**config.mk**
```make
export PLATFORM = asap7
export DESIGN_NAME = kuznechik_arbiter
export DESIGN_NICKNAME = d
export VERILOG_FILES = /design/src/rtl/kuznechik_pkg.sv /design/src/rtl/kuznechik_rr_arb.sv /design/src/rtl/kuznechik_arbiter.sv
export SDC_FILE = /design/constraint.sdc
export NUM_CORES = 1
export LEC_CHECK = 0
export BUFFER_PORTS_ARGS = -buffer_cell BUFx2_ASAP7_75t_R
export CORE_AREA = 1 1 30.2 30.4
export CORNER = TC
export DETAILED_ROUTE_END_ITERATION = 10
export DIE_AREA = 0 0 31.2 31.4
export PLACE_DENSITY = 0.52
export SYNTH_ARGS = -nofsm -noshare
export SYNTH_HDL_FRONTEND = slang
export SYNTH_HIERARCHICAL = 1
export SYNTH_MINIMUM_KEEP_SIZE = 0
export SYNTH_SLANG_ARGS = --single-unit
```
**constraint.sdc**
```tcl
# times in ps, capacitances in fF
create_clock -name clk_i -period 665 [get_ports clk_i]
set_input_delay 33.25 -clock clk_i [delete_from_list [all_inputs] [get_ports clk_i]]
set_output_delay 33.25 -clock clk_i [all_outputs]
set_load 2 [all_outputs]
```
**src/rtl/kuznechik_pkg.sv**
```systemverilog
`default_nettype none
// ---------------------------------------------------------------------------
// kuznechik_pkg -- shared widths, arbiter state encoding, GOST test vectors
// Revision: 1.0
// ---------------------------------------------------------------------------
package kuznechik_pkg;

  localparam int BLOCK_W = 128;

  typedef enum logic [1:0] {
    ST_IDLE   = 2'd0,
    ST_LAUNCH = 2'd1,
    ST_WAIT   = 2'd2,
    ST_RESP   = 2'd3
  } arb_state_e;

  // GOST R 34.12-2015 reference key, plaintext and ciphertext
  localparam logic [255:0] TV_KEY =
    256'h8899aabbccddeeff0011223344556677fedcba98765432100123456789abcdef;
  localparam logic [127:0] TV_PT  = 128'h1122334455667700ffeeddccbbaa9988;
  localparam logic [127:0] TV_CT  = 128'h7f679d90bebc24305a468d42b9d4edcd;

endpackage
`default_nettype wire

```
**src/rtl/kuznechik_rr_arb.sv**
```systemverilog
`default_nettype none
// ---------------------------------------------------------------------------
// kuznechik_rr_arb -- combinational round-robin pick starting after last_grant
// Revision: 1.0
// ---------------------------------------------------------------------------
module kuznechik_rr_arb
  import kuznechik_pkg::*;
#(
  parameter int N_REQ = 4,
  parameter int ID_W  = $clog2(N_REQ)
) (
  input  logic [N_REQ-1:0] req_i,
  input  logic [ID_W-1:0]  last_grant_i,
  output logic [N_REQ-1:0] gnt_o,
  output logic [ID_W-1:0]  gnt_idx_o,
  output logic             any_o
);

  logic [N_REQ-1:0] upper_mask;
  logic [N_REQ-1:0] upper_req;
  logic [N_REQ-1:0] pick;

  always_comb begin
    upper_mask = '0;
    for (int i = 0; i < N_REQ; i++) begin
      upper_mask[i] = (i > int'(last_grant_i));
    end
  end

  // Channels above the pointer take priority; otherwise wrap to the bottom.
  assign upper_req = req_i & upper_mask;
  assign pick      = (|upper_req) ? upper_req : req_i;
  assign any_o     = |req_i;

  always_comb begin
    gnt_o     = '0;
    gnt_idx_o = '0;
    for (int i = N_REQ - 1; i >= 0; i--) begin
      if (pick[i]) begin
        gnt_o     = '0;
        gnt_o[i]  = 1'b1;
        gnt_idx_o = ID_W'(i);
      end
    end
  end

endmodule
`default_nettype wire

```
**src/rtl/kuznechik_arbiter.sv**
```systemverilog
`default_nettype none
// ---------------------------------------------------------------------------
// kuznechik_arbiter -- shares one cipher core among N_REQ requesters (RR)
// Revision: 1.0
// ---------------------------------------------------------------------------
module kuznechik_arbiter
  import kuznechik_pkg::*;
#(
  parameter int N_REQ       = 4,
  parameter int TIMEOUT_CYC = 512,
  parameter int ID_W        = $clog2(N_REQ)
) (
  input  logic                     clk_i,
  input  logic                     resetn_i,
  input  logic [N_REQ-1:0]         req_valid_i,
  input  logic [N_REQ*BLOCK_W-1:0] req_data_i,
  output logic [N_REQ-1:0]         req_ready_o,
  output logic [N_REQ-1:0]         rsp_valid_o,
  input  logic [N_REQ-1:0]         rsp_ready_i,
  output logic [BLOCK_W-1:0]       rsp_data_o,
  output logic [ID_W-1:0]          rsp_id_o,
  output logic                     rsp_err_o,
  output logic                     core_request_o,
  output logic                     core_ack_o,
  output logic [BLOCK_W-1:0]       core_data_o,
  input  logic                     core_busy_i,
  input  logic                     core_valid_i,
  input  logic [BLOCK_W-1:0]       core_data_i,
  output logic                     busy_o
);

  localparam int              WD_W       = $clog2(TIMEOUT_CYC + 1);
  localparam logic [WD_W-1:0] WD_LAST    = WD_W'(TIMEOUT_CYC - 1);
  localparam logic [ID_W-1:0] LAST_RESET = ID_W'(N_REQ - 1);

  arb_state_e          state_q;
  logic [ID_W-1:0]     last_grant_q;
  logic [WD_W-1:0]     wd_q;
  logic [ID_W-1:0]     owner_q;
  logic [N_REQ-1:0]    owner_oh_q;
  logic [BLOCK_W-1:0]  core_data_q;
  logic [BLOCK_W-1:0]  rsp_data_q;
  logic                rsp_err_q;
  logic [N_REQ-1:0]    rsp_valid_q;
  logic                core_request_q;
  logic                core_ack_q;

  logic [N_REQ-1:0]    arb_gnt;
  logic [ID_W-1:0]     arb_idx;
  logic                arb_any;
  logic                grant_ok;
  logic [BLOCK_W-1:0]  sel_data;
  logic                owner_ack;

  kuznechik_rr_arb #(
    .N_REQ (N_REQ),
    .ID_W  (ID_W)
  ) u_rr_arb (
    .req_i        (req_valid_i),
    .last_grant_i (last_grant_q),
    .gnt_o        (arb_gnt),
    .gnt_idx_o    (arb_idx),
    .any_o        (arb_any)
  );

  // IDLE implies the response buffer is empty, so no separate check is needed.
  assign grant_ok = (state_q == ST_IDLE) && !core_busy_i && arb_any;

  // The grant is combinational, so it is masked while reset is held low.
  assign req_ready_o = (resetn_i && grant_ok) ? arb_gnt : '0;

  always_comb begin
    sel_data = '0;
    for (int i = 0; i < N_REQ; i++) begin
      if (arb_gnt[i]) begin
        sel_data = req_data_i[i*BLOCK_W +: BLOCK_W];
      end
    end
  end

  assign owner_ack = |(rsp_ready_i & owner_oh_q);

  always_ff @(posedge clk_i or negedge resetn_i) begin
    if (!resetn_i) begin
      state_q        <= ST_IDLE;
      last_grant_q   <= LAST_RESET;
      wd_q           <= '0;
      owner_q        <= '0;
      owner_oh_q     <= '0;
      core_data_q    <= '0;
      rsp_data_q     <= '0;
      rsp_err_q      <= 1'b0;
      rsp_valid_q    <= '0;
      core_request_q <= 1'b0;
      core_ack_q     <= 1'b0;
    end else begin
      core_request_q <= 1'b0;
      case (state_q)
        ST_IDLE: begin
          if (grant_ok) begin
            core_data_q    <= sel_data;
            owner_q        <= arb_idx;
            owner_oh_q     <= arb_gnt;
            last_grant_q   <= arb_idx;
            core_request_q <= 1'b1;
            state_q        <= ST_LAUNCH;
          end
        end
        ST_LAUNCH: begin
          wd_q       <= '0;
          core_ack_q <= 1'b1;
          state_q    <= ST_WAIT;
        end
        ST_WAIT: begin
          wd_q <= wd_q + WD_W'(1);
          // A core result in the timeout cycle still counts as success.
          if (core_valid_i) begin
            rsp_data_q  <= core_data_i;
            rsp_err_q   <= 1'b0;
            rsp_valid_q <= owner_oh_q;
            core_ack_q  <= 1'b0;
            state_q     <= ST_RESP;
          end else if (wd_q == WD_LAST) begin
            rsp_data_q  <= '0;
            rsp_err_q   <= 1'b1;
            rsp_valid_q <= owner_oh_q;
            core_ack_q  <= 1'b0;
            state_q     <= ST_RESP;
          end
        end
        ST_RESP: begin
          if (owner_ack) begin
            rsp_valid_q <= '0;
            state_q     <= ST_IDLE;
          end
        end
        default: state_q <= ST_IDLE;
      endcase
    end
  end

  assign rsp_valid_o    = rsp_valid_q;
  assign rsp_data_o     = rsp_data_q;
  assign rsp_id_o       = owner_q;
  assign rsp_err_o      = rsp_err_q;
  assign core_request_o = core_request_q;
  assign core_ack_o     = core_ack_q;
  assign core_data_o    = core_data_q;
  assign busy_o         = (state_q != ST_IDLE);

endmodule
`default_nettype wire
```
==> results of run 1 <==
-- cell type report --
cell class                 count  area, um2  area share, %
multi-input combinational    753       89.8           24.6
tie                          283       12.4           3.39
timing repair buffer        1710        128           34.9
inverter                     298       13.1           3.59
clock inverter                 8      0.758          0.207
clock buffer                  26       6.77           1.85
tap                          271       7.90           2.16
sequential                   283        107           29.3
-- sequential cells by signal, indices dropped and copies added (netlist names), 2 cells and up --
register and count:
core_data_o 128, state_q 2, last_grant_q 2, wd_q 10
owner_oh_q 4, rsp_data_o 128, rsp_id_o 2, rsp_valid_o 4
-- cells by family (layout without fill, tap and decap cells) --
group	count (synthesis)	after routing	synth area share, %
AO/OA/AOI/OAI	697	697	37.9
XOR/XNOR	1	1	0.0719
flip-flops	283	283	48.1
AND/OR/NAND/NOR	55	55	2.28
buffers and inverters	460	2042	11.6
other	1	283	0.0196
-- Yosys cell counts, drive strengths merged (2+ instances only) --
cell type,n,share of area [%]
INV,298,5.9
DFFASRHQN,283,48
BUF,162,5.8
AO21,153,6.0
AO32,132,6.9
OA211,132,6.9
AO221,128,8.4
OA22,128,8.4
AND3,14,0.55
AND2,9,0.35
AOI21,8,0.42
NAND2,8,0.37
OA21,7,0.32
OR2,7,0.27
OR3,7,0.27
NOR2,6,0.24
AO22,2,0.12
OAI21,2,0.10
OR5,2,0.10
-- worst max-delay path, stage by stage, from the launching register on --
cell and delay [ps]:
DFFASRHQNx1 56, INVx1 51, INVx1 31, AO21x1 27, AO22x1 25, AND2x2 22, BUFx6f 28, BUFx24 58
AO221x1 56, OA211x2 39, OA22x2 27, BUFx2 19
-- metal layers --
layer	vias to the layer above	global-route usage, %	wire length, um
M6	12	0.325	35
M4	641	8.71	2090
M1	8978	-	-
M7	-	0.0786	8
M2	13600	24.9	3160
M5	22	5.63	785
M3	2690	21.8	4500
-- path summary, 6_finish.rpt --
check                                  end  slack [ps]  cells after the start
setup / recovery           core_data_o[77]         123                     11
hold / removal             core_data_o[26]           9                      4
setup reg to reg           core_data_o[77]         123                     11
hold reg to reg             rsp_valid_o[2]          58                      1
max in group asynchronous  core_data_o[21]         565                      4
min in group asynchronous    rsp_data_o[3]          10                      4
-- cell usage in the layout, fill, tap and decap left out, types with 8 or more instances in the layout --
master,instances
DFFASRHQNx1,283
AO221x1,128
BUFx6f,15
AO21x1,151
AO32x1,132
OA211x2,132
TIEHIx1,283
BUFx2,1675
AND3x1,14
AOI21x1,8
BUFx16f,16
AND2x2,9
BUFx3,16
OA22x2,128
INVx1,295
-- through the flow --
stage | cells | power [mW]
after global routing | 3632 | 3.42
final | 3632 | 3.31
after CTS | 3448 | 3.20
after detailed placement | 2839 | 2.54
after global placement | 2839 | 2.53
after floorplan | 1779 | 2.04
-- power groups by stage --
stage	Combinational (mW)	Clock, mW	Sequential [mW]
after floorplan	1.11	0	0.933
after global placement	1.58	0	0.949
after detailed placement	1.59	0	0.950
after CTS	1.84	0.425	0.939
after global routing	2.04	0.439	0.949
final	1.96	0.419	0.938
-- repair_timing --
action | in CTS | in global routing
endpoints found under the hold margin | 333 | 67
hold buffers | 575 | 180
endpoints found under the setup margin | 0 | 0
==> key figures, run 1 <==
Drt
  – Drt via density: 7.14
  – Drt pass-1 iters: 5
  – Remaining DRCs: 0
  – Initial DRC Count: 827
  – Post-detailed-route count of antenna-violating nets: 0
  – Via count: 25900
  – WL per Instance: 2.91 um
  – Drt total wl: 10600 um

Floorplan
  – Die Ht: 31.4 um
  – # rows: 108
  – Core area: 850 um2
  – DIE AREA: 980 um2
  – Boundary pin count: 922
  – Die X: 31.2 um
  – Initial Util: 26.2%

STA
  – Setup TNS: 0 ps
  – Final worst-path setup slack: 123 ps
  – Fin. max-slew vios: 0
  – Worst slew pin tran: 234 ps
  – Slew margin rel.: 26.7%
  – Final critical-path required period: 542 ps
  – Layout Skew: 11.0 ps
  – Hold Fails Final Rpt: 0
  – Fin crit share: 81.4%
  – # setup viols final: 0
  – Min Hold Slack: 9.27 ps
  – Fmax: 1.85 GHz
  – RSZ-0062 raised after global routing: no

Critical path
  – Crit end category: flop
  – CP max FO: 79
  – Setup crit start kind: flop
  – R2r startpoint: last_grant_q[1]
  – Worst EP arrival: 625 ps
  – Crit path kind: reg2reg
  – WP data required: 749 ps
  – Crit path from: last_grant_q[1]

Yosys
  – Sequential share of the synthesized area: 48.1%
  – #FFs+latches synth: 283
  – Synth Flop Type: DFFASRHQNx1
  – Post-synthesis cell area: 223 um2
  – Post-Syn Instances: 1497
  – Syn avg cell area: 0.149 um2
  – Post-synth ARST share: 100%
  – Synth Warn #: 33
  – Synth unique cells: 33

Layout
  – Fraction of layout cells with a size suffix above 1: 60.6%
  – Area grow syn2layout: 64.0%
  – N_diodes: 0
  – Finished Cell Area: 366 um2
  – Final Net Count: 4000
  – FILL cells: 4387
  – Final Core Density: 43.0%

Clock network
  – Reg clk slew, reported paths: 20 ps
  – Maximum clock path buffer count: 3
  – TritonCTS Buffers: 19
  – CTS tree: done
  – H-tree depth: 1
  – Latest clock arrival within the worst-skew pair: 95 ps
  – Root buf cell: BUFx8
  – Sink Count: 283
  – Post-CTS setup buffer count: 0

Power and ir drop
  – Combinational power share: 59.0%
  – P_leak: 260 nW
  – Sequential Power Share: 28.3%
  – Power Density: 9060 nW/um2
  – Int Pwr: 2.10 mW
  – Sw Ratio: 36.6%
  – Switching power: 1.21 mW
  – Clock power frac: 12.6%
  – Worst VDD drop: 2.68 mV

Min path
  – Worst hold start: req_data_i[282]
  – Worst min-delay path class: in2reg

Placed design
  – DP Worst Slack: 191 ps
  – DP Wirelength: 7660 um
  – DP Area: 301 um2
  – # port buffers: 921
  – Final Wtd Congestion: 0.639

Global routing
  – GR Util All Layers: 12.3%
  – Total gr overflow: 0
  – First-pass GRT wire length: 14700 um
  – Vias in the first global route: 23000
  – Largest net degree at the start of global routing: 131

Outcome
  – Status: complete, no violations

Job
  – Max-cap check violation count: 0
(Power assumes the default switching activity.)
==> inputs of run 2 (changes only) <==
--- a/config.mk
+++ b/config.mk
@@ -5,11 +5,12 @@
 export SDC_FILE = /design/constraint.sdc
 export NUM_CORES = 1
 export LEC_CHECK = 0
+export ABC_AREA = 1
 export BUFFER_PORTS_ARGS = -buffer_cell BUFx2_ASAP7_75t_R
-export CORE_AREA = 1 1 30.2 30.4
+export CORE_AREA = 1 1 30.6 30.8
 export CORNER = TC
 export DETAILED_ROUTE_END_ITERATION = 10
-export DIE_AREA = 0 0 31.2 31.4
+export DIE_AREA = 0 0 31.6 31.8
 export PLACE_DENSITY = 0.52
 export SYNTH_ARGS = -nofsm -noshare
 export SYNTH_HDL_FRONTEND = slang
==> constraint.sdc (replaced) <==
# times in ps, capacitances in fF
create_clock -name clk_i -period 500 [get_ports clk_i]
set_input_delay 25 -clock clk_i [delete_from_list [all_inputs] [get_ports clk_i]]
set_output_delay 25 -clock clk_i [all_outputs]
set_load 2 [all_outputs]
==> key figures, run 2 <==
Critical path
  – Crit path kind: reg2out
  – Buffers and inverters on the worst path: 4
  – Setup crit start kind: flop
  – Crit path max-delay family: simple AND/OR/NAND/NOR gates
  – WP data required: 475 ps
  – CP cell instances: INVx3 > AOI21x1 > AND2x2 > OAI21x1 > NOR3x1 > INVx2 > NOR2x2 > BUFx6f > AND2x4 > BUFx2
  – CP max stage cell: DFFASRHQNx1
  – R2R cell count: 14
  – CP peak stage delay: 66 ps
  – CP max FO: 53
  – Number of cells on the critical path: 10
  – Reg-to-Reg End: core_data_o[10]
  – Crit end category: primary output
  – Reg2reg setup slack: 55 ps
  – Crit path from: last_grant_q[1]
  – R2r startpoint: last_grant_q[1]
  – Worst EP arrival: 445 ps
  – Worst Setup EP: req_ready_o[3]

Global routing
  – GR Util All Layers: 11.2%
  – Total gr overflow: 0
  – Vias in the first global route: 22600
  – Largest net degree at the start of global routing: 96
  – First-pass GRT wire length: 13900 um

STA
  – # setup viols final: 0
  – Worst slew pin tran: 300 ps
  – Hold Fails Final Rpt: 0
  – Fin. max-slew vios: 0
  – Slew margin rel.: 6.22%
  – Final critical-path required period: 470 ps
  – Fin crit share: 94.0%
  – RSZ-0062 raised after global routing: no
  – Layout Skew: 9.83 ps
  – Setup TNS: 0 ps
  – Fmax: 2.13 GHz

Clock network
  – H-tree depth: 1
  – Latest clock arrival within the worst-skew pair: 92 ps
  – Reg clk slew, reported paths: 18 ps
  – Maximum clock path buffer count: 3
  – CTS tree: done
  – TritonCTS Buffers: 18
  – Sink Count: 283
  – Root buf cell: BUFx8

Yosys
  – List of most frequent post-synthesis cells: INVx1 (423), DFFASRHQNx1 (283), AO21x1 (139)
  – Synth unique cells: 35
  – Synth Warn #: 33
  – Synth Flop Type: DFFASRHQNx1
  – Top post-synthesis cells by area: DFFASRHQNx1 (47%), OAI22x1 (8.4%), AO221x1 (8.1%), INVx1 (8.1%), AO22x1 (7.3%)
  – Post-synth ARST share: 100%
  – Post-Syn Instances: 1598
  – Post-synthesis cell area: 229 um2
  – Sequential share of the synthesized area: 46.8%
  – #FFs+latches synth: 283
  – Syn avg cell area: 0.144 um2
  – Synth area leader: DFFASRHQNx1
  – Synth top area share: 46.8%
  – Most frequent cell after synthesis: INVx1

Job
  – Max-cap check violation count: 0

Layout
  – Most frequent cells in the layout: BUFx2 (2160), INVx1 (419), DFFASRHQNx1 (283), TIEHIx1 (283), AO21x1 (139)
  – Final Net Count: 4622
  – Area grow syn2layout: 77.8%
  – Final Core Density: 46.5%
  – Area of the multi-input gates: 91.5 um2
  – Area of all sequential standard cells: 107 um2
  – Fraction of layout cells with a size suffix above 1: 60.0%
  – N_diodes: 0
  – Most common cell after layout, fill and taps aside: BUFx2
  – FILL cells: 4595

Floorplan
  – # rows: 110
  – DIE AREA: 1000 um2
  – Boundary pin count: 922
  – Core area: 877 um2
  – Die X: 31.6 um
  – Die Ht: 31.8 um
  – Initial Util: 26.2%

Power and ir drop
  – Clock power frac: 12.8%
  – Combinational power share: 59.0%
  – Sw Ratio: 37.7%
  – Power Density: 10700 nW/um2
  – Sequential Power Share: 28.2%
  – Worst VDD drop: 3.11 mV
  – Int Pwr: 2.72 mW
  – Switching power: 1.65 mW
  – P_leak: 304 nW

Min path
  – Worst min-delay path class: in2reg

Drt
  – Drt via density: 6.38
  – DRT M2 WL: 3370 um
  – Detail Route M3 WL: 4560 um
  – WL per Instance: 2.41 um
  – Via count: 27200
  – Remaining DRCs: 0
  – Initial DRC Count: 428
  – M4 wire len: 1670 um
  – Post-detailed-route count of antenna-violating nets: 0
  – Drt pass-1 iters: 8
  – Drt total wl: 10300 um

Placed design
  – # port buffers: 921
  – Final Wtd Congestion: 0.638
  – DP Wirelength: 7380 um

Outcome
  – Status: complete, no violations
-- run 2: layout make-up --
type | instances | share of cell area, %
Tap cell | 276 | 1.97
Timing Repair Buffer | 2198 | 39.7
Inverter | 426 | 4.60
Multi-Input combinational cell | 760 | 22.4
Clock buffer | 25 | 1.67
Clock inverter | 7 | 0.232
Tie cell | 283 | 3.04
Sequential cell | 283 | 26.3
-- run 2: kinds of logic (layout without fill, tap and decap cells) --
logic type	count (synthesis)	in the layout	share of synthesized area [%]
AOI/OAI and AO/OA	678	678	36.1
xor gates and xnor gates	1	1	0.0699
buffers and inverters	555	2656	13.4
DFF	283	283	46.8
other	1	283	0.0191
and+or+nand+nor	80	81	3.65
-- run 2: metal layers --
metal | global-route usage [%] | share of wire (%)
M5 | 5.04 | 6.3
M2 | 24.7 | 33
M3 | 19.8 | 44
M7 | 0 | 0
M4 | 6.28 | 16
M6 | 0 | 0.039
-- run 2: metrics by stage --
step / instance area (um2) / hold WS (ps) / std cells / setup slack, ps / total power, mW
5_1_grt: 408 / 0.187 / 4258 / 4.63 / 4.52
6_report: 408 / 2.41 / 4258 / 29.8 / 4.37
4_1_cts: 361 / -40.0 / 3622 / 17.8 / 3.94
3_3_place_gp: 309 / 43.2 / 2983 / 76.7 / 3.08
2_1_floorplan: 242 / -1.67 / 1880 / 172 / 2.50
3_5_place_dp: 309 / 42.9 / 2983 / 74.5 / 3.09
-- run 2: tightest hold or removal path, cell delays in order --
cell,delay [ps]
BUFx2,16
BUFx2,18
BUFx2,17
INVx1,7
BUFx2,17
OAI22x1,9
-- run 2: how the worst min path moves through the flow --
| stage | start | to | cells past startpoint |
|---|---|---|---|
| 2_1_floorplan | resetn_i | last_grant_q[0] | 0 |
| 3_3_place_gp | resetn_i | rsp_data_o[87] | 1 |
| 3_5_place_dp | resetn_i | rsp_data_o[87] | 1 |
| 4_1_cts | req_data_i[396] | core_data_o[12] | 3 |
| 5_1_grt | req_data_i[47] | core_data_o[47] | 4 |
| 6_report | core_data_i[36] | rsp_data_o[36] | 6 |
-- run 2: power groups by stage --
stage                     Clock, mW  Combinational [mW]  Sequential [mW]
after CTS                     0.568                2.14             1.23
after global routing          0.588                2.69             1.25
after detailed placement          0                1.85             1.24
final                         0.561                2.58             1.23
after global placement            0                1.84             1.24
after floorplan                   0                1.29             1.21
-- run 2: timing repair --
item                                    in CTS  in global routing
endpoints found under the setup margin       1                  1
pin swaps                                    1                  1
setup buffers                                1                  0
hold buffers                               605                636
cloned                                       1                  0
hold endpoints to repair                   346                141
